Note: the PDK is modified. The flow below ran on IHP SG13G2 with a modified .lib file, in which the cells' delays, pin capacitances and power were randomly rescaled. The results are therefore not those of the original IHP SG13G2. The other PDK files (.lef, .gds, wire RC) are unchanged.

===== src/rtl/frac_clk_div.sv =====
// Programmable clock divider: divide by N or N+0.5 with a near-50% duty cycle.
// Config changes and stops take effect only at counter-cycle boundaries.
module frac_clk_div #(
  parameter int CNT_W        = 8,
  parameter int RST_DIV_INT  = 3,
  parameter bit RST_DIV_HALF = 1'b1
) (
  input  logic             clk,
  input  logic             rstn,
  input  logic             en,
  input  logic             cfg_load,
  input  logic [CNT_W-1:0] div_int,
  input  logic             div_half,
  output logic             clk_out,
  output logic             running,
  output logic             cycle_tick,
  output logic             cfg_pending
);
  localparam int CW = CNT_W + 1;
  localparam logic [CNT_W-1:0] RST_N = CNT_W'(RST_DIV_HALF ? ((RST_DIV_INT < 1) ? 1 : RST_DIV_INT)
                                                         : ((RST_DIV_INT < 2) ? 2 : RST_DIV_INT));

  typedef enum logic [1:0] {S_IDLE, S_ARM, S_RUN} state_t;

  state_t           r_state, w_state_nxt;
  logic [CW-1:0]    r_cnt, w_cnt_nxt;
  logic [CNT_W-1:0] r_n, w_n_nxt, r_pend_n;
  logic             r_half, w_half_nxt, r_pend_half, r_pend, w_pend_nxt;
  logic             r_hi_p, w_hi_p_nxt, r_hi_n, w_hi_n;
  logic             r_tick, w_tick_nxt, w_wrap, w_apply;
  logic [CW-1:0]    w_len, w_nb, w_hl;

  function automatic logic [CNT_W-1:0] clamp_n(input logic [CNT_W-1:0] n, input logic half);
    logic [CNT_W-1:0] lo;
    lo = half ? CNT_W'(1) : CNT_W'(2);
    return (n < lo) ? lo : n;
  endfunction

  // Length of the first high phase: ceil(N/2) in half mode, floor(N/2) otherwise.
  function automatic logic [CW-1:0] hi_len(input logic [CNT_W-1:0] n, input logic half);
    return half ? CW'(({1'b0, n} + CW'(1)) >> 1) : CW'(n >> 1);
  endfunction

  always_ff @(posedge clk or negedge rstn)
    if (!rstn) r_state <= S_IDLE;
    else       r_state <= w_state_nxt;

  always_comb begin
    w_len       = r_half ? {r_n, 1'b1} : {1'b0, r_n};
    w_wrap      = (r_state == S_RUN) && (r_cnt == w_len - CW'(1));
    w_apply     = r_pend && ((r_state != S_RUN) || w_wrap);
    w_n_nxt     = w_apply ? clamp_n(r_pend_n, r_pend_half) : r_n;
    w_half_nxt  = w_apply ? r_pend_half : r_half;
    w_pend_nxt  = r_pend;
    if (w_apply)  w_pend_nxt = 1'b0;
    if (cfg_load) w_pend_nxt = 1'b1;
    w_state_nxt = r_state;
    w_cnt_nxt   = r_cnt;
    w_tick_nxt  = 1'b0;
    case (r_state)
      S_IDLE: if (en) w_state_nxt = S_ARM;
      S_ARM: begin
        w_state_nxt = S_RUN;
        w_tick_nxt  = 1'b1;
      end
      S_RUN: begin
        if (w_wrap) begin
          w_cnt_nxt = '0;
          if (en) w_tick_nxt  = 1'b1;
          else    w_state_nxt = S_IDLE;
        end else begin
          w_cnt_nxt = r_cnt + CW'(1);
        end
      end
      default: w_state_nxt = S_IDLE;
    endcase
    // Posedge-aligned high phase, computed from the config that is live next cycle.
    w_hi_p_nxt = (w_state_nxt == S_RUN) && (w_cnt_nxt < hi_len(w_n_nxt, w_half_nxt));
  end

  always_ff @(posedge clk or negedge rstn)
    if (!rstn) begin
      r_cnt       <= '0;
      r_n         <= RST_N;
      r_half      <= RST_DIV_HALF;
      r_pend_n    <= '0;
      r_pend_half <= 1'b0;
      r_pend      <= 1'b0;
      r_hi_p      <= 1'b0;
      r_tick      <= 1'b0;
    end else begin
      r_cnt  <= w_cnt_nxt;
      r_n    <= w_n_nxt;
      r_half <= w_half_nxt;
      r_pend <= w_pend_nxt;
      r_hi_p <= w_hi_p_nxt;
      r_tick <= w_tick_nxt;
      if (cfg_load) begin
        r_pend_n    <= div_int;
        r_pend_half <= div_half;
      end
    end

  // Negedge term spans [c+0.5, c+1.5): extends an odd integer high phase by half
  // a clk, or forms the whole second pulse in half mode. r_cnt is stable here.
  always_comb begin
    w_nb   = {1'b0, r_n};
    w_hl   = hi_len(r_n, r_half);
    w_hi_n = (r_state == S_RUN) &&
             (r_half ? ((r_cnt >= w_nb) && (r_cnt < w_nb + w_hl))
                     : (r_n[0] && (r_cnt == w_hl - CW'(1))));
  end

  always_ff @(negedge clk or negedge rstn)
    if (!rstn) r_hi_n <= 1'b0;
    else       r_hi_n <= w_hi_n;

  assign clk_out     = r_hi_p | r_hi_n;
  assign running     = (r_state != S_IDLE);
  assign cycle_tick  = r_tick;
  assign cfg_pending = r_pend;
endmodule


===== config.mk =====
export PLATFORM = ihp-sg13g2
export DESIGN_NAME = frac_clk_div
export DESIGN_NICKNAME = d
export VERILOG_FILES = /design/src/rtl/frac_clk_div.sv
export SDC_FILE = /design/constraint.sdc
export NUM_CORES = 1
export LEC_CHECK = 0
export BUFFER_PORTS_ARGS = -buffer_cell sg13g2_buf_2
export CAP_MARGIN = 20
export CORE_MARGIN = 20
export CORE_UTILIZATION = 40
export CTS_CLUSTER_SIZE = 6
export DETAILED_ROUTE_END_ITERATION = 6
export LIB_FILES = /design/modified/sg13g2_stdcell_typ_1p20V_25C.lib
export PLACE_DENSITY = 0.62
export SLEW_MARGIN = 10
export SYNTH_ARGS = -nofsm -noshare
export SYNTH_HDL_FRONTEND = slang
export SYNTH_SLANG_ARGS = --single-unit

===== constraint.sdc =====
create_clock -name clk -period 3 [get_ports clk]
set_clock_uncertainty 0.1 [all_clocks]
set_input_delay 0.9 -clock clk [delete_from_list [all_inputs] [get_ports clk]]
set_output_delay 0.9 -clock clk [all_outputs]
set_load 0.1 [all_outputs]

===== ihp-sg13g2_excerpts/config.mk =====
# Excerpt of ihp-sg13g2/config.mk
# The design's config.mk overrides what is set with ?=.
export DONT_USE_CELLS += \
sg13g2_lgcp_1 \
sg13g2_sighold \
sg13g2_slgcp_1 \
sg13g2_dfrbp_2
export IO_PLACER_V ?= Metal2
export IO_PLACER_H ?= Metal3
export CORE_MARGIN ?= 17.5
export PLACE_DENSITY ?= 0.65
export MIN_ROUTING_LAYER    ?= Metal2
export MAX_ROUTING_LAYER    ?= Metal5

===== ihp-sg13g2_excerpts/tech.lef =====
# Excerpt of ihp-sg13g2/lef/sg13g2_tech.lef
LAYER Metal1
  TYPE ROUTING ;
  DIRECTION HORIZONTAL ;
  PITCH 0.42 ;
  WIDTH 0.16 ;
END Metal1
LAYER Metal2
  TYPE ROUTING ;
  DIRECTION VERTICAL ;
  PITCH 0.48 ;
  WIDTH 0.20 ;
END Metal2
LAYER Metal3
  TYPE ROUTING ;
  DIRECTION HORIZONTAL ;
  PITCH 0.42 ;
  WIDTH 0.20 ;
END Metal3
LAYER Metal4
  TYPE ROUTING ;
  DIRECTION VERTICAL ;
  PITCH 0.48 ;
  WIDTH 0.20 ;
END Metal4
LAYER Metal5
  TYPE ROUTING ;
  DIRECTION HORIZONTAL ;
  PITCH 0.42 ;
  WIDTH 0.20 ;
END Metal5
# Excerpt of ihp-sg13g2/lef/sg13g2_stdcell.lef
SITE CoreSite
  CLASS CORE ;
  SIZE 0.48 BY 3.78 ;
END CoreSite

===== ihp-sg13g2_excerpts/setRC.tcl =====
# Excerpt of ihp-sg13g2/setRC.tcl
# Resistance in kohm and capacitance in pF, per um of wire. Final timing uses extracted values instead.
set_layer_rc -layer Metal2 -resistance 2.53519E-03 -capacitance 1.69121E-04
set_layer_rc -layer Metal3 -resistance 1.54329E-03 -capacitance 1.82832E-04
set_layer_rc -layer Metal4 -resistance 6.31424E-04 -capacitance 1.66454E-04
set_layer_rc -layer Metal5 -resistance 6.84051E-04 -capacitance 8.57431E-05
set_wire_rc -signal -resistance 2.07259E-03 -capacitance 1.73072E-04
set_wire_rc -clock -resistance 2.48603E-03 -capacitance 1.44812E-04

===== ihp-sg13g2_excerpts/modified/cells.lib =====
/* Modified .lib (not the original IHP SG13G2 values) */
/* Excerpt of the modified library that the flow read. It holds, for a selection of cell families,
   the type with the most total area after synthesis of run 1. The tables are samples, cut to their
   first index points. Other cells, attributes and tables are omitted. */
/* /design/modified/sg13g2_stdcell_typ_1p20V_25C.lib (modified) */
library (sg13g2_stdcell_typ_1p20V_25C) {
  delay_model : table_lookup;
  capacitive_load_unit (1,pf);
  leakage_power_unit : "1pW";
  time_unit : "1ns";
  voltage_unit : "1V";
  input_threshold_pct_fall : 50;
  input_threshold_pct_rise : 50;
  nom_voltage : 1.2;
  output_threshold_pct_fall : 50;
  output_threshold_pct_rise : 50;
  slew_lower_threshold_pct_fall : 20;
  slew_lower_threshold_pct_rise : 20;
  slew_upper_threshold_pct_fall : 80;
  slew_upper_threshold_pct_rise : 80;
  power_lut_template (POWER_7x7ds1) {
    variable_1 : input_transition_time;
    variable_2 : total_output_net_capacitance;
  }
  lu_table_template (TIMING_DELAY_7x7ds1) {
    variable_1 : input_net_transition;
    variable_2 : total_output_net_capacitance;
  }
  power_lut_template (passive_POWER_7x1ds1) {
    variable_1 : input_transition_time;
  }
  cell (sg13g2_a221oi_1) {
    area : 14.5152;
    cell_leakage_power : 154.699;
    pin (Y) {
      direction : "output";
      function : "!((A1*A2)+(B1*B2)+C1)";
      timing () {
        related_pin : "A1";
        timing_sense : negative_unate;
        timing_type : combinational;
        cell_rise (TIMING_DELAY_7x7ds1) {
          index_1 ("0.0186, 0.0966, 0.174");
          index_2 ("0.001, 0.0234, 0.039");
          values ( \
            "0.116401, 0.335012, 0.484964", \
            "0.147299, 0.368202, 0.518527", \
            "0.168744, 0.393221, 0.543865" \
          );
        }
      }
    }
    pin (A1) {
      direction : "input";
      capacitance : 0.00314454;
    }
    pin (A2) {
      direction : "input";
      capacitance : 0.00318262;
    }
    pin (B1) {
      direction : "input";
      capacitance : 0.0031;
    }
    pin (B2) {
      direction : "input";
      capacitance : 0.00320183;
    }
    pin (C1) {
      direction : "input";
      capacitance : 0.00302725;
    }
  }
  cell (sg13g2_and2_1) {
    area : 9.072;
    cell_leakage_power : 137.61;
    pin (X) {
      direction : "output";
      function : "(A*B)";
      timing () {
        related_pin : "A";
        timing_sense : positive_unate;
        timing_type : combinational;
        cell_rise (TIMING_DELAY_7x7ds1) {
          index_1 ("0.0186, 0.0966");
          index_2 ("0.001, 0.0234");
          values ( \
            "0.0603307, 0.122925", \
            "0.0896234, 0.153103" \
          );
        }
      }
    }
    pin (A) {
      direction : "input";
      capacitance : 0.00221203;
    }
    pin (B) {
      direction : "input";
      capacitance : 0.00220642;
    }
  }
  cell (sg13g2_buf_1) {
    area : 7.2576;
    cell_leakage_power : 77.2219;
    pin (X) {
      direction : "output";
      function : "A";
      timing () {
        related_pin : "A";
        timing_sense : positive_unate;
        timing_type : combinational;
        cell_rise (TIMING_DELAY_7x7ds1) {
          index_1 ("0.0186, 0.0966, 0.174");
          index_2 ("0.001, 0.0234");
          values ( \
            "0.0427428, 0.0991709", \
            "0.0713579, 0.128336", \
            "0.0892577, 0.14687" \
          );
        }
      }
    }
    pin (A) {
      direction : "input";
      capacitance : 0.00196915;
    }
  }
  cell (sg13g2_dfrbpq_1) {
    area : 48.9888;
    cell_leakage_power : 296.099;
    pin (Q) {
      direction : "output";
      function : "IQ";
      timing () {
        related_pin : "CLK";
        timing_sense : non_unate;
        timing_type : rising_edge;
        cell_rise (TIMING_DELAY_7x7ds1) {
          index_1 ("0.0186, 0.0966");
          index_2 ("0.001, 0.0234, 0.039");
          values ( \
            "0.178196, 0.252574, 0.301954", \
            "0.221027, 0.29606, 0.345573" \
          );
        }
      }
    }
    pin (CLK) {
      direction : "input";
      capacitance : 0.00254811;
      internal_power () {
        rise_power (passive_POWER_7x1ds1) {
          index_1 ("0.0186, 0.0966, 0.174");
          values ( \
            "0.0102735, 0.00991427, 0.00993882" \
          );
        }
      }
    }
    pin (D) {
      direction : "input";
      capacitance : 0.00130605;
    }
    pin (RESET_B) {
      direction : "input";
      capacitance : 0.00467973;
    }
    ff (IQ,IQN) {
      clear : "RESET_B'";
      clocked_on : "CLK";
      next_state : "D";
    }
  }
  cell (sg13g2_inv_1) {
    area : 5.4432;
    cell_leakage_power : 63.0032;
    pin (Y) {
      direction : "output";
      function : "!(A)";
      timing () {
        related_pin : "A";
        timing_sense : negative_unate;
        timing_type : combinational;
        cell_rise (TIMING_DELAY_7x7ds1) {
          index_1 ("0.0186, 0.0966");
          index_2 ("0.001, 0.0234, 0.039");
          values ( \
            "0.0172743, 0.0713134, 0.107635", \
            "0.0334601, 0.106998, 0.144767" \
          );
        }
      }
    }
    pin (A) {
      direction : "input";
      capacitance : 0.00240866;
    }
  }
  cell (sg13g2_mux2_1) {
    area : 18.144;
    cell_leakage_power : 192.144;
    pin (X) {
      direction : "output";
      function : "(!S*A0)+(S*A1)";
      timing () {
        related_pin : "A0";
        timing_sense : positive_unate;
        timing_type : combinational;
        cell_rise (TIMING_DELAY_7x7ds1) {
          index_1 ("0.0186, 0.0966, 0.174");
          index_2 ("0.001, 0.0234, 0.039");
          values ( \
            "0.105757, 0.200291, 0.259712", \
            "0.153296, 0.248276, 0.307826", \
            "0.185647, 0.281822, 0.341564" \
          );
        }
      }
      internal_power () {
        related_pin : "S";
        rise_power (POWER_7x7ds1) {
          index_1 ("0.0186, 0.0966");
          index_2 ("0.001, 0.0234");
          values ( \
            "0.00662604, 0.00690388", \
            "0.00655936, 0.00682311" \
          );
        }
      }
    }
    pin (A0) {
      direction : "input";
      capacitance : 0.00239127;
    }
    pin (A1) {
      direction : "input";
      capacitance : 0.00248076;
    }
    pin (S) {
      direction : "input";
      capacitance : 0.00434327;
    }
  }
  cell (sg13g2_nand2_1) {
    area : 7.2576;
    cell_leakage_power : 52.8096;
    pin (Y) {
      direction : "output";
      function : "!(A*B)";
      timing () {
        related_pin : "A";
        timing_sense : negative_unate;
        timing_type : combinational;
        cell_rise (TIMING_DELAY_7x7ds1) {
          index_1 ("0.0186, 0.0966");
          index_2 ("0.001, 0.0234");
          values ( \
            "0.027716, 0.10597", \
            "0.0533208, 0.158006" \
          );
        }
      }
    }
    pin (A) {
      direction : "input";
      capacitance : 0.00236646;
    }
    pin (B) {
      direction : "input";
      capacitance : 0.00244206;
    }
  }
  cell (sg13g2_nor2_1) {
    area : 7.2576;
    cell_leakage_power : 51.4126;
    pin (Y) {
      direction : "output";
      function : "!(A+B)";
      timing () {
        related_pin : "A";
        timing_sense : negative_unate;
        timing_type : combinational;
        cell_rise (TIMING_DELAY_7x7ds1) {
          index_1 ("0.0186, 0.0966, 0.174");
          index_2 ("0.001, 0.0234, 0.039");
          values ( \
            "0.0377531, 0.155625, 0.236426", \
            "0.0590495, 0.183636, 0.264709", \
            "0.0706212, 0.208076, 0.290183" \
          );
        }
      }
    }
    pin (A) {
      direction : "input";
      capacitance : 0.00291905;
    }
    pin (B) {
      direction : "input";
      capacitance : 0.0028023;
    }
  }
  cell (sg13g2_o21ai_1) {
    area : 9.072;
    cell_leakage_power : 89.9144;
    pin (Y) {
      direction : "output";
      function : "!((A1+A2)*B1)";
      timing () {
        related_pin : "A1";
        timing_sense : negative_unate;
        timing_type : combinational;
        cell_rise (TIMING_DELAY_7x7ds1) {
          index_1 ("0.0186, 0.0966, 0.174");
          index_2 ("0.001, 0.0234");
          values ( \
            "0.102267, 0.342149", \
            "0.145883, 0.391729", \
            "0.174243, 0.43416" \
          );
        }
      }
    }
    pin (A1) {
      direction : "input";
      capacitance : 0.00289953;
    }
    pin (A2) {
      direction : "input";
      capacitance : 0.00287292;
    }
    pin (B1) {
      direction : "input";
      capacitance : 0.00276028;
    }
  }
  cell (sg13g2_or2_1) {
    area : 9.072;
    cell_leakage_power : 80.4265;
    pin (X) {
      direction : "output";
      function : "(A+B)";
      timing () {
        related_pin : "A";
        timing_sense : positive_unate;
        timing_type : combinational;
        cell_rise (TIMING_DELAY_7x7ds1) {
          index_1 ("0.0186, 0.0966, 0.174");
          index_2 ("0.001, 0.0234");
          values ( \
            "0.0597487, 0.129681", \
            "0.0991422, 0.16963", \
            "0.124547, 0.195956" \
          );
        }
      }
    }
    pin (A) {
      direction : "input";
      capacitance : 0.00219719;
    }
    pin (B) {
      direction : "input";
      capacitance : 0.00204444;
    }
  }
  cell (sg13g2_xnor2_1) {
    area : 14.5152;
    cell_leakage_power : 136.337;
    pin (Y) {
      direction : "output";
      function : "!(A^B)";
      timing () {
        related_pin : "A";
        timing_sense : non_unate;
        timing_type : combinational;
        cell_rise (TIMING_DELAY_7x7ds1) {
          index_1 ("0.0186, 0.0966, 0.174");
          index_2 ("0.001, 0.0234");
          values ( \
            "0.0734347, 0.25166", \
            "0.110616, 0.295087", \
            "0.133714, 0.332595" \
          );
        }
      }
      internal_power () {
        related_pin : "B";
        rise_power (POWER_7x7ds1) {
          index_1 ("0.0186, 0.0966, 0.174");
          index_2 ("0.001, 0.0234");
          values ( \
            "0.00684101, 0.00681258", \
            "0.00655102, 0.0066866", \
            "0.00655582, 0.00669859" \
          );
        }
      }
    }
    pin (A) {
      direction : "input";
      capacitance : 0.00556557;
    }
    pin (B) {
      direction : "input";
      capacitance : 0.00503743;
    }
  }
}

(results with the modified .lib)
# Cells and area after synthesis of run 1, for the excerpt's cell types
[synth_cells_by_type]
columns = ["lib_cell", "count", "area_um2"]
rows = [
  ["dfrbpq_1", 33, 1616.6],
  ["mux2_1", 22, 399.2],
  ["xnor2_1", 26, 377.4],
  ["nor2_1", 49, 355.6],
  ["nand2_1", 48, 348.4],
  ["o21ai_1", 33, 299.4],
  ["a221oi_1", 18, 261.3],
  ["buf_1", 34, 246.8],
  ["inv_1", 24, 130.6],
  ["or2_1", 13, 117.9],
  ["and2_1", 10, 90.7],
  ["other types (25)", 153, 1666.9],
  ["total", 463, 5910.8],
]

(results with the modified .lib)
==> results of run 1 <==
worst max-delay path: stages (launching register included):
cell	delay [ps]
sg13g2_dfrbpq_2	210
sg13g2_o21ai_1	190
sg13g2_mux2_1	200
sg13g2_xnor2_1	150
sg13g2_a221oi_1	90
sg13g2_nor4_2	140
sg13g2_o21ai_1	140
sg13g2_a221oi_1	150
sg13g2_or2_1	130
sg13g2_a21oi_2	70
sg13g2_o21ai_1	160
sg13g2_a22oi_1	100
sg13g2_nand2b_1	100
cells in the final DEF (no fill, tap or decap), drive strengths merged, types with 13 or more instances in the layout:
master and count:
a21oi 29, a221oi 18, a22oi 14, buf 157, dfrbpq 33, inv 31, mux2 22, nand2 48
nand2b 17, nor2 51, nor2b 13, o21ai 33, or2 13, xnor2 26
metal layers:
metal,up-vias,wire length [um]
Metal1,1861,-
Metal5,-,0
Metal3,89,6218
Metal4,0,418
Metal2,1647,6863
power by group:
part           total (W)  switching (W)  internal, W
Sequential      0.000797      0.0000684     0.000729
Combinational    0.00201        0.00119     0.000816
Clock           0.000213       0.000108     0.000105
Total            0.00302        0.00137      0.00165
flip-flops by register name, indices dropped and copies added, names as in the netlist:
name	flops
r_state	2
r_pend_half	1
r_n	8
r_cnt	9
r_half	1
cycle_tick	1
r_hi_p	1
r_hi_n	1
cfg_pending	1
r_pend_n	8
final cells by class:
cell class	instances	share of cell area (%)
Clock inverter	7	0.5467
Multi-Input combinational cell	362	55.19
Timing Repair Buffer	147	16.95
Sequential cell	33	23.30
Clock buffer	10	2.083
Inverter	24	1.927
logic make-up (layout without fill, tap and decap cells):
family | Yosys count | in the layout | share of synthesized area (%)
compound gates | 104 | 104 | 18.75
xor+xnor | 33 | 33 | 8.104
buf+inv | 68 | 188 | 8.841
simple gates | 203 | 203 | 30.21
flops | 33 | 33 | 27.35
mux | 22 | 22 | 6.753
stage by stage:
step | util (%) | setup slack, ps | TNS (ps) | hold slack (ps) | power (W)
floorplan | - | -511.7 | -511.7 | 252.6 | 0.002156
global placement | 46.34 | -604.9 | -604.9 | 295.0 | 0.002629
detailed placement | 46.34 | -632.5 | -632.5 | 300.5 | 0.002666
CTS | 48.67 | -538.0 | -660.2 | 313.8 | 0.002952
global route | 49.17 | -757.7 | -932.3 | 336.3 | 0.003250
finish | 49.17 | -580.4 | -687.0 | 309.2 | 0.003016
synthesized netlist by cell type, drive strengths merged, types with 10 or more instances:
cell	count
or2	13
mux2	22
xnor2	26
nand2b	17
nor4	12
a22oi	14
nor2	51
o21ai	33
nand2	48
dfrbpq	33
a221oi	18
a21oi	29
nor2b	13
inv	25
buf	43
and2	11
nor3	12
a21o	10
path summary, 6_finish.rpt:
path                                          from              endpoint  slack (ps)  cells past startpoint
max                               r_n[0]$_DFF_PN1_      r_hi_n$_DFF_NN0_        -580                     12
min                        r_pend_n[5]$_DFFE_PN0P_      r_n[5]$_DFF_PN0_         310                      2
max reg2reg                       r_n[0]$_DFF_PN1_      r_hi_n$_DFF_NN0_        -580                     12
min reg2reg                r_pend_n[5]$_DFFE_PN0P_      r_n[5]$_DFF_PN0_         310                      2
max in group asynchronous                     rstn      r_hi_n$_DFF_NN0_         420                      1
min in group asynchronous                     rstn  r_state[1]$_DFF_PN0_         850                      1
what timing repair did:
action | CTS | global route
pin swaps | 20 | 15
resized for setup | 14 | 11
setup buffers | 9 | 6
hold buffers | 0 | 0
endpoints found under the setup margin | 3 | 3
==> results by stage, run 1 <==
Critical path:
- The path type of the worst setup path is flop to flop.
- Along the worst path, the maximum fanout reaches 3.
- STA classifies the critical path endpoint as a flop.
- The critical path required time is 1440 ps.
- STA puts the critical path data arrival time at 2020 ps.
- The critical path startpoint category is a flop.

Final layout:
- The register area is 1624 sq um.
- The area of combinational cells with multiple inputs is 3847 sq um.
- The area growth from synthesis to layout is 17.89%.
- The final standard cell count with taps included and fillers excluded is 583.
- The total inserted antenna cells is 0.
- The post-layout net count is 591.
- The design area is 6969 sq um.
- The fraction of final layout cells sized beyond drive strength 1 is 12.69%.
- Fill cells in the final layout number 904.

GRT:
- The first global-routing pass estimated 21530 um of wire.
- The total routing resource utilization after global routing is 7.047%.
- Global routing consumed, on the Metal2 layer, 17.36% of the routing resources.
- The global routing stage identified its most utilized layer as Metal2.
- The overflow left after global routing is 0.
- The maximum number of pins on one net before global-route repair is 9.
- The initial antenna violation count is 0.
- The global routing usage on Metal3 is 11.49%.
- The number of global-route vias before repair is 3541.
- For this run, global-route usage on Metal4 was measured as 0.01747%.

Placement:
- Including well taps, the total number of placed cells is 552.
- The final RePlAce weighted congestion is 0.4831.
- The number of port buffers is 16.
- Summed over all nets, the half-perimeter wirelength after detailed placement is 11060 um.
- The cell area after placement is 6568 sq um.

Logic synthesis:
- For this run, the number of Yosys warnings is 1.
- The synthesized netlist occupies a cell area of 5911 sq um.
- The number of nets handed over by synthesis was 476.
- Summed over its instances, the top area cell type makes up 27.35% of the synthesized netlist area.
- The cell count after synthesis is 463.
- The fraction of the yosys area taken by sequential cells is 27.35%.
- The most frequently used flop master after synthesis is sg13g2_dfrbpq_1.
- The count of different cell masters after synthesis is 36.
- The library cell with the largest summed area after synthesis is sg13g2_dfrbpq_1.
- By area the synthesized netlist is led by sg13g2_dfrbpq_1 (27%), sg13g2_mux2_1 (6.8%), sg13g2_xnor2_1 (6.4%), sg13g2_nor2_1 (6.0%), sg13g2_nand2_1 (5.9%).
- In this run, synthesis produced a sequential element count of 33.
- The post-synthesis area per instance is 12.77 sq um.

STA:
- The final number of max-transition violations came to 0.
- At the pin with the least slew margin, the transition time is 281.5 ps.
- The count of endpoints failing hold in the final timing report is 0.
- After layout, the worst setup slack is -580.4 ps.
- The worst pin sits at a relative slew slack of 88.77%.
- The setup violation total in the final timing report is 2.
- The max-fanout violation count is 0.
- Setup repair after global routing could not meet its margin everywhere.

Floorplan:
- The floorplan has 31 rows.
- The floorplan step defined a core boundary enclosing 14170 sq um.
- The boundary pin count is 17.
- The horizontal extent of the die is 161.6 um.
- For this configuration, the core starts out at a cell density of 41.71%.
- The number of tap cells inserted is 0.
- The die covers 26100 sq um.
- The die is 161.6 um tall.

Route:
- The DRC marker count from the first detailed-route iteration is 189.
- The antenna violation net count after detailed routing is 0.
- The routed design has 13500 um of wire.
- The total number of vias is 3597.
- The number of detailed-route iterations in the first pass is 4.
- After detailed routing, the average wire length per cell comes to 23.16 um.
- The post-route DRC violation count is 0.
- The per-cell via count in the routed design is 6.170.

Hold path:
- The min-delay analysis places its worst path in the category flop to flop.

Run status:
- The flow ran to the end, but the final reports show violations.
- The checks that failed: setup timing.

Clock tree:
- The CTS tree is built.
- The number of buffers added by the clock tree synthesis step is 9.
- The H-tree was split into 3 levels.
- The clock latency of the later-clocked register in the worst-skew pair is 190 ps.
- The maximum clock path buffer count is 2.
- The buffer type at the clock tree root is sg13g2_buf_4.
- The number of clock sinks is 33.
- The register clock-pin slew on the reported worst setup and hold paths is 40 ps.

Power:
- The static leakage power is 306.2 nW.
- The total power per unit cell area is 432.7 nW/um^2.
- The maximum ir drop on the vdd rail is 5.813 mV.

Run:
- The count of maximum capacitance violations is 0.
(Power assumes the default switching activity.)
==> inputs of run 2 (changes only) <==
- CORE_ASPECT_RATIO: not set -> 1.75
- CORE_MARGIN: 20 -> 22
- PLACE_DENSITY: 0.62 -> not set
- PLACE_DENSITY_LB_ADDON: not set -> 0.2
(results with the modified .lib)
==> run 2 against run 1 <==
Against the previous run: first-iteration DRC count increased by 49%; global-route usage increased by 0.24 points; sequential power fell by 0.6%; clock-buffer cell count did not move; largest power group unchanged; the flow still finishes with violations (setup timing).
==> results by stage, run 2 (same netlist as run 1, synthesis figures left out) <==
Clock tree:
- The clock latency of the later-clocked register in the worst-skew pair came to 140 ps (was 190 ps).
- The register clock-pin slew on the reported worst setup and hold paths is 20 ps (was 40 ps).
- The count of hold-fix buffers inserted at cts is 0 (unchanged).
- The CTS tree is built (unchanged).
- The H-tree depth came to 3 (unchanged).
- The number of buffers added by the clock tree synthesis step is 9 (unchanged).
- The maximum clock path buffer count came to 2 (unchanged).
- The number of clock sinks is 33 (unchanged).
- The buffer type at the clock tree root is sg13g2_buf_8 (was sg13g2_buf_4).

GRT:
- The maximum number of pins on one net before global-route repair came to 9 (unchanged).
- The total routing resource utilization after global routing is 7.287% (was 7.047%).
- The initial antenna violation count is 0 (unchanged).
- The wire length of the first global-routing pass is 22060 um (was 21530 um).
- The overflow left after global routing is 0 (unchanged).
- The number of global-route vias before repair is 3448 (was 3541).

Run status:
- Violations in the final reports: setup timing (unchanged).
- Status: complete, but fails checks (unchanged).

STA:
- The headroom to the max-slew limit was 88.47% (was 88.77%).
- The post-layout worst setup margin came to -644.2 ps (was -580.4 ps).
- The worst-margin pin slew is 289.2 ps (was 281.5 ps).
- The count of endpoints failing hold in the final timing report was 0 (unchanged).
- The max-fanout violation count came to 0 (unchanged).
- The worst hold slack after final layout was 299.8 ps (was 309.2 ps).
- The setup violation total in the final timing report is 2 (unchanged).
- The final number of max-transition violations is 0 (unchanged).
- Setup repair after global routing missed its margin: true (unchanged).

Power:
- The combinational share of power is 64.4% (was 66.5%).
- The fraction of power spent switching nets is 44.40% (was 45.27%).
- The static leakage power is 316.7 nW (was 306.2 nW).
- The switching power was 0.001391 W (was 0.001365 W).
- The register share of total power is 25.3% (was 26.4%).
- The internal power consumption is 0.001741 W (was 0.001650 W).
- The part of the power in the clock network came to 10.3% (was 7.1%).
- The maximum ir drop on the vdd rail is 3.556 mV (was 5.813 mV).
- The total power per unit cell area is 442.9 nW/um^2 (was 432.7 nW/um^2).

Route:
- The DRC marker count from the first detailed-route iteration came to 282 (was 189).
- The average wire per cell in the routed design is 24.36 um (was 23.16 um).
- The post-route DRC violation count is 0 (unchanged).
- The per-cell via count in the routed design is 6.284 (was 6.170).
- The total length of routed wires is 14320 um (was 13500 um).
- The number of detailed-route iterations in the first pass is 4 (unchanged).
- The total number of vias is 3695 (was 3597).
- The antenna violation net count after detailed routing is 0 (unchanged).

Final layout:
- The most flop-heavy register is r_cnt (unchanged).
- The signed area change from the synthesized netlist to the final layout is 19.64% (was 17.89%).
- The fraction of final layout cells sized beyond drive strength 1 is 12.59% (was 12.69%).
- The count of filler cells inserted in the layout is 946 (was 904).
- The flip-flop count of the largest register after layout is 9 (unchanged).
- The most common library cell in the layout ignoring fill and taps is sg13g2_buf_1 (unchanged).
- The final standard cell count with taps included and fillers excluded is 588 (was 583).
- The total inserted antenna cells is 0 (unchanged).
- Largest registers: r_cnt x9, r_n x8, r_pend_n x8 (unchanged).
- The post-layout net count is 596 (was 591).
- Most frequent cells in the layout: sg13g2_buf_1 (114), sg13g2_nor2_1 (49), sg13g2_nand2_1 (46), sg13g2_buf_2 (35), sg13g2_o21ai_1 (33) (was sg13g2_buf_1 (108), sg13g2_nor2_1 (49), sg13g2_nand2_1 (44), sg13g2_buf_2 (36), sg13g2_o21ai_1 (33)).

Floorplan:
- The number of tap cells inserted is 0 (unchanged).
- The number of standard-cell rows in the floorplan is 42 (was 31).
- The horizontal extent of the die came to 135.9 um (was 161.6 um).
- The die footprint came to 27830 sq um (was 26100 sq um).
- The boundary pin count came to 17 (unchanged).
- The initial core utilization is 40.61% (was 41.71%).
- The core area was 14560 sq um (was 14170 sq um).
- The chip height came to 204.8 um (was 161.6 um).

Critical path:
- The arrival time reported for the critical path endpoint is 2080 ps (was 2020 ps).
- The top fanout value on the critical path is 3 (unchanged).
- The sort of element at the end of the critical path is a flop (unchanged).
- The critical path startpoint category is a flop (unchanged).
- The register-to-register path setup slack is -640 ps (was -580 ps).
- The critical path required time is 1430 ps (was 1440 ps).
- The path type of the worst setup path is flop to flop (unchanged).

Placement:
- The number of port buffers is 16 (unchanged).
- The cell count after placement was 558 (was 552).
- The HPWL reported at the end of detailed placement is 11800 um (was 11060 um).
- The final RePlAce weighted congestion came to 0.4856 (was 0.4831).

Hold path:
- The path class of the lowest-slack min-delay path is flop to flop (unchanged).

Run:
- The count of maximum capacitance violations is 0 (unchanged).
==> run 2: cell type report <==
cell class                      count  area (sq um)  area share (%)
Multi-Input combinational cell    362          3852           54.46
Sequential cell                    33          1624           22.96
Timing Repair Buffer              152          1198           16.93
Clock buffer                       10         226.8           3.207
Inverter                           24         134.3           1.898
Clock inverter                      7         38.10          0.5387
==> run 2: repair_timing <==
item / CTS / global route
pin swaps: 12 / 30
setup buffers: 9 / 5
endpoints found under the setup margin: 3 / 3
resized for setup: 7 / 16
==> run 2: worst paths after layout <==
| check | start | end | cells past startpoint |
|---|---|---|---|
| setup / recovery | r_n[0]$_DFF_PN1_ | r_hi_n$_DFF_NN0_ | 16 |
| max in group asynchronous | rstn | r_hi_n$_DFF_NN0_ | 1 |
| hold / removal | r_pend_n[6]$_DFFE_PN0P_ | r_pend_n[6]$_DFFE_PN0P_ | 2 |
| hold reg to reg | r_pend_n[6]$_DFFE_PN0P_ | r_pend_n[6]$_DFFE_PN0P_ | 2 |
| setup reg to reg | r_n[0]$_DFF_PN1_ | r_hi_n$_DFF_NN0_ | 16 |
| min in group asynchronous | rstn | r_n[3]$_DFF_PN0_ | 2 |
==> run 2: worst max-delay path, cell delays in order (launching register included) <==
cell and delay [ps]:
sg13g2_dfrbpq_2 210, sg13g2_buf_1 60, sg13g2_or2_1 90, sg13g2_buf_1 70, sg13g2_buf_1 60, sg13g2_a21oi_1 70
sg13g2_or4_1 220, sg13g2_a221oi_1 190, sg13g2_nor4_2 80, sg13g2_o21ai_1 150, sg13g2_a221oi_1 110, sg13g2_or2_1 170
sg13g2_buf_1 70, sg13g2_nor2_1 60, sg13g2_o21ai_1 120, sg13g2_a22oi_1 100, sg13g2_nand2b_1 100
==> run 2: power groups by stage <==
stage	Sequential [W]	Clock [W]	Combinational (W)
6_report	0.000792	0.000323	0.00202
5_1_grt	0.000807	0.000350	0.00223
4_1_cts	0.000790	0.000327	0.00197
3_5_place_dp	0.000793	0.00000221	0.00191
3_3_place_gp	0.000791	0.00000221	0.00189
2_1_floorplan	0.000785	0.00000221	0.00137
==> run 2: per-layer routing <==
| layer | GRT usage [%] | vias to the layer above | routed length (um) |
|---|---|---|---|
| Metal3 | 7.985 | 158 | 4734 |
| Metal1 | - | 1872 | - |
| Metal4 | 0.7581 | 2 | 1244 |
| Metal2 | 22.15 | 1663 | 8338 |
| Metal5 | 0 | - | 4 |
==> run 2: stage by stage <==
| step | power [W] | TNS [ps] | instance area, sq um | util (%) | worst slack [ps] |
|---|---|---|---|---|---|
| finish | 0.003133 | -734.9 | 7073 | 48.59 | -644.2 |
| global route | 0.003389 | -922.8 | 7073 | 48.59 | -779.2 |
| CTS | 0.003087 | -734.3 | 6989 | 48.02 | -622.4 |
| detailed placement | 0.002701 | -677.2 | 6619 | 45.47 | -677.2 |
| global placement | 0.002685 | -664.5 | 6619 | 45.47 | -664.5 |
| floorplan | 0.002156 | -511.7 | 6011 | - | -511.7 |
==> inputs of run 3 (changes only) <==
- MAX_ROUTING_LAYER: not set -> Metal4
- PLACE_DENSITY_LB_ADDON: 0.2 -> not set
(results with the modified .lib)
==> run 3 against run 2 <==
Against the previous run: the run still ends with setup timing unresolved; flip-flop and latch count stayed put; non-clock buffer count is 16 higher; via count up 5.1%; design area is 1.5% higher; worst hold slack improved by 11 ps; critical endpoint unchanged; largest cell class unchanged; highest routed layer is now Metal4.
==> results by stage, run 3 (same netlist as run 1, synthesis figures left out) <==
Run status:
- Status: complete, but fails checks (unchanged).
- Violations in the final reports: setup timing (unchanged).

STA:
- The worst-margin pin slew is 342.0 ps (was 289.2 ps).
- The post-layout worst setup margin is -652.9 ps (was -644.2 ps).
- The setup violation total in the final timing report was 2 (unchanged).
- The max-fanout violation count was 0 (unchanged).
- The worst hold slack after final layout is 310.8 ps (was 299.8 ps).
- The final number of max-transition violations was 0 (unchanged).
- The count of endpoints failing hold in the final timing report is 0 (unchanged).
- The total negative slack is -729.0 ps (was -734.9 ps).
- Setup repair after global routing missed its margin: true (unchanged).
- The headroom to the max-slew limit is 86.36% (was 88.47%).

Final layout:
- The most flop-heavy register is r_cnt (unchanged).
- The post-layout net count came to 612 (was 596).
- The total inserted antenna cells is 0 (unchanged).
- The flip-flop count of the largest register after layout is 9 (unchanged).
- Largest registers: r_cnt x9, r_n x8, r_pend_n x8 (unchanged).
- The signed area change from the synthesized netlist to the final layout is 21.45% (was 19.64%).
- The count of filler cells inserted in the layout was 909 (was 946).
- The area of combinational cells with multiple inputs is 3852 sq um (unchanged).
- The fraction of final layout cells sized beyond drive strength 1 came to 11.59% (was 12.59%).
- The most common library cell in the layout ignoring fill and taps is sg13g2_buf_1 (unchanged).
- The register area is 1620 sq um (was 1624 sq um).
- Most frequent cells in the layout: sg13g2_buf_1 (130), sg13g2_nor2_1 (49), sg13g2_nand2_1 (45), sg13g2_buf_2 (36), sg13g2_o21ai_1 (33) (was sg13g2_buf_1 (114), sg13g2_nor2_1 (49), sg13g2_nand2_1 (46), sg13g2_buf_2 (35), sg13g2_o21ai_1 (33)).

Power:
- The register share of total power is 24.9% (was 25.3%).
- The internal power consumption was 0.001760 W (was 0.001741 W).
- The static leakage power is 315.5 nW (was 316.7 nW).
- The maximum ir drop on the vdd rail came to 5.996 mV (was 3.556 mV).
- The fraction of power spent switching nets was 44.59% (was 44.40%).
- The total power per unit cell area was 442.6 nW/um^2 (was 442.9 nW/um^2).
- The switching power is 0.001417 W (was 0.001391 W).
- The post-layout total power is 0.003177 W (was 0.003133 W).
- The part of the power in the clock network came to 10.2% (was 10.3%).
- The combinational share of power came to 64.9% (was 64.4%).

Critical path:
- The family with the most delay on the worst path is buffers and inverters (was compound AO/OA/AOI/OAI gates).
- Crit path cell chain: buf_2 -> nand2b_2 -> buf_1 -> buf_1 -> buf_1 -> buf_1 -> buf_1 -> buf_1 -> buf_1 -> buf_1 -> buf_1 -> buf_1 -> buf_1 -> buf_1 -> buf_1 -> buf_1 -> buf_1 -> nor2_1 -> nand2_1 -> a21o_1 -> nor4_2 -> a22oi_1 -> nand2b_1 (was buf_1 -> or2_1 -> buf_1 -> buf_1 -> a21oi_1 -> or4_1 -> a221oi_1 -> nor4_2 -> o21ai_1 -> a221oi_1 -> or2_1 -> buf_1 -> nor2_1 -> o21ai_1 -> a22oi_1 -> nand2b_1).
- The top fanout value on the critical path is 7 (was 3).
- The worst reg2reg path depth came to 23 (was 16).
- The critical path startpoint category is a flop (unchanged).
- The path type of the worst setup path is flop to flop (unchanged).
- The worst path buffer plus inverter count is 16 (was 4).
- The arrival time reported for the critical path endpoint is 2080 ps (about the same).
- The sort of element at the end of the critical path was a flop (unchanged).
- The critical path required time is 1430 ps (about the same).
- The cell with the largest stage delay on the worst path was sg13g2_dfrbpq_1 (was sg13g2_or4_1).
- The highest cell delay on the worst timing path is 200 ps (was 220 ps).
- The most frequent cell on the critical path is sg13g2_buf_1 (unchanged).
- The number of gates on the worst path with buffers counted came to 23 (was 16).

Placement:
- The HPWL reported at the end of detailed placement came to 11930 um (was 11800 um).
- The worst slack at placement is -688.6 ps (was -677.2 ps).
- The final RePlAce weighted congestion is 0.6035 (was 0.4856).
- The number of port buffers is 16 (unchanged).

Route:
- The post-route DRC violation count is 0 (unchanged).
- The antenna violation net count after detailed routing is 0 (unchanged).
- The DRC marker count from the first detailed-route iteration is 320 (was 282).
- The total number of vias is 3882 (was 3695).
- The per-cell via count in the routed design is 6.427 (was 6.284).
- The number of detailed-route iterations in the first pass is 4 (unchanged).
- The average wire per cell in the routed design is 24.38 um (was 24.36 um).
- The total length of routed wires is 14720 um (was 14320 um).
- The topmost layer with routed signal wires was Metal4 (was Metal5).
- The sum of Metal4 wire segment lengths after detailed routing came to 1734 um (was 1244 um).
- The routed length on Metal2 is 8400 um (was 8338 um).
- The Metal3 layer wire length in the routed design came to 4588 um (was 4734 um).

GRT:
- The overflow left after global routing is 0 (unchanged).
- The initial antenna violation count is 0 (unchanged).
- The maximum number of pins on one net before global-route repair came to 9 (unchanged).
- The number of global-route vias before repair was 3466 (was 3448).
- The wire length of the first global-routing pass was 23060 um (was 22060 um).
- The total routing resource utilization after global routing is 10.43% (was 7.287%).

Clock tree:
- The CTS tree is built (unchanged).
- The H-tree depth is 3 (unchanged).
- The clock latency of the later-clocked register in the worst-skew pair is 140 ps (about the same).
- The maximum clock path buffer count came to 2 (unchanged).
- The buffer type at the clock tree root is sg13g2_buf_8 (unchanged).
- The number of clock sinks is 33 (unchanged).
- The number of buffers added by the clock tree synthesis step is 9 (unchanged).
- The register clock-pin slew on the reported worst setup and hold paths was 20 ps (about the same).

Floorplan:
- The horizontal extent of the die came to 135.9 um (unchanged).
- The chip height is 204.8 um (unchanged).
- The boundary pin count is 17 (unchanged).
- The number of tap cells inserted is 0 (unchanged).
- The die footprint is 27830 sq um (unchanged).
- The core area came to 14560 sq um (unchanged).
- The number of standard-cell rows in the floorplan was 42 (unchanged).
- The initial core utilization came to 40.61% (unchanged).

Hold path:
- The path class of the lowest-slack min-delay path is flop to flop (unchanged).
- The depth of the worst hold-timing path came to 2 (unchanged).

Run:
- The count of maximum capacitance violations is 0 (unchanged).
## run 3: cell types whose count changed in the layout (fill, tap and decap cells not counted), moves of 2 or more
cell             delta
sg13g2_dfrbpq_1     +2
sg13g2_a21oi_1      +2
sg13g2_a21oi_2      -2
sg13g2_buf_1       +16
sg13g2_dfrbpq_2     -2
## run 3: power by group through the flow
| stage | sequential (W) | clock, W | combinational, W |
|---|---|---|---|
| after floorplan | 0.000785 | 0.00000221 | 0.00137 |
| after global placement | 0.000789 | 0.00000221 | 0.00190 |
| after detailed placement | 0.000793 | 0.00000221 | 0.00193 |
| after CTS | 0.000789 | 0.000326 | 0.00202 |
| after global routing | 0.000803 | 0.000346 | 0.00228 |
| final | 0.000790 | 0.000324 | 0.00206 |
## run 3: routing by layer
| metal | up-vias | global-route usage, % |
|---|---|---|
| Metal5 | - | - |
| Metal4 | 0 | 0.7918 |
| Metal3 | 205 | 7.789 |
| Metal2 | 1782 | 23.48 |
| Metal1 | 1895 | - |
## run 3: area by class of cell
| class | instances | share of cell area [%] |
|---|---|---|
| clock inverters | 7 | 0.5307 |
| clock buffers | 10 | 3.159 |
| multi-input cells | 362 | 53.65 |
| repair buffers | 168 | 18.22 |
| inverters | 24 | 1.870 |
| flip-flops and latches | 33 | 22.57 |
## run 3: final timing paths
check,endpoint,slack [ps],start
max in group asynchronous,r_hi_n$_DFF_NN0_,420,rstn
hold / removal,r_n[7]$_DFF_PN0_,310,r_pend_n[7]$_DFFE_PN0P_
setup reg to reg,r_hi_n$_DFF_NN0_,-650,r_half$_DFF_PN1_
hold reg to reg,r_n[7]$_DFF_PN0_,310,r_pend_n[7]$_DFFE_PN0P_
setup / recovery,r_hi_n$_DFF_NN0_,-650,r_half$_DFF_PN1_
min in group asynchronous,r_n[0]$_DFF_PN1_,1030,rstn
## run 3: worst reg2reg max path, delay by kind of cell (launching register included)
| kind | cells | stage delay, ps |
|---|---|---|
| AOI/OAI and AO/OA | 2 | 260 |
| buffers and inverters | 16 | 940 |
| DFF | 1 | 200 |
| and+or+nand+nor | 5 | 530 |
## run 3: metrics by stage
| stage | cell area (sq um) | util (%) | instances |
|---|---|---|---|
| 5_1_grt | 7180 | 49.33 | 604 |
| 4_1_cts | 7136 | 49.03 | 601 |
| 3_3_place_gp | 6666 | 45.80 | 564 |
| 3_5_place_dp | 6666 | 45.80 | 564 |
| 6_report | 7180 | 49.33 | 604 |
| 2_1_floorplan | 6011 | - | 463 |
## run 3: what timing repair did
item / in CTS / in global routing
endpoints found under the hold margin: 0 / 0
pin swaps: 12 / 8
setup buffers: 21 / 3
hold buffers: 0 / 0
resized for setup: 7 / 7
setup endpoints to repair: 3 / 3
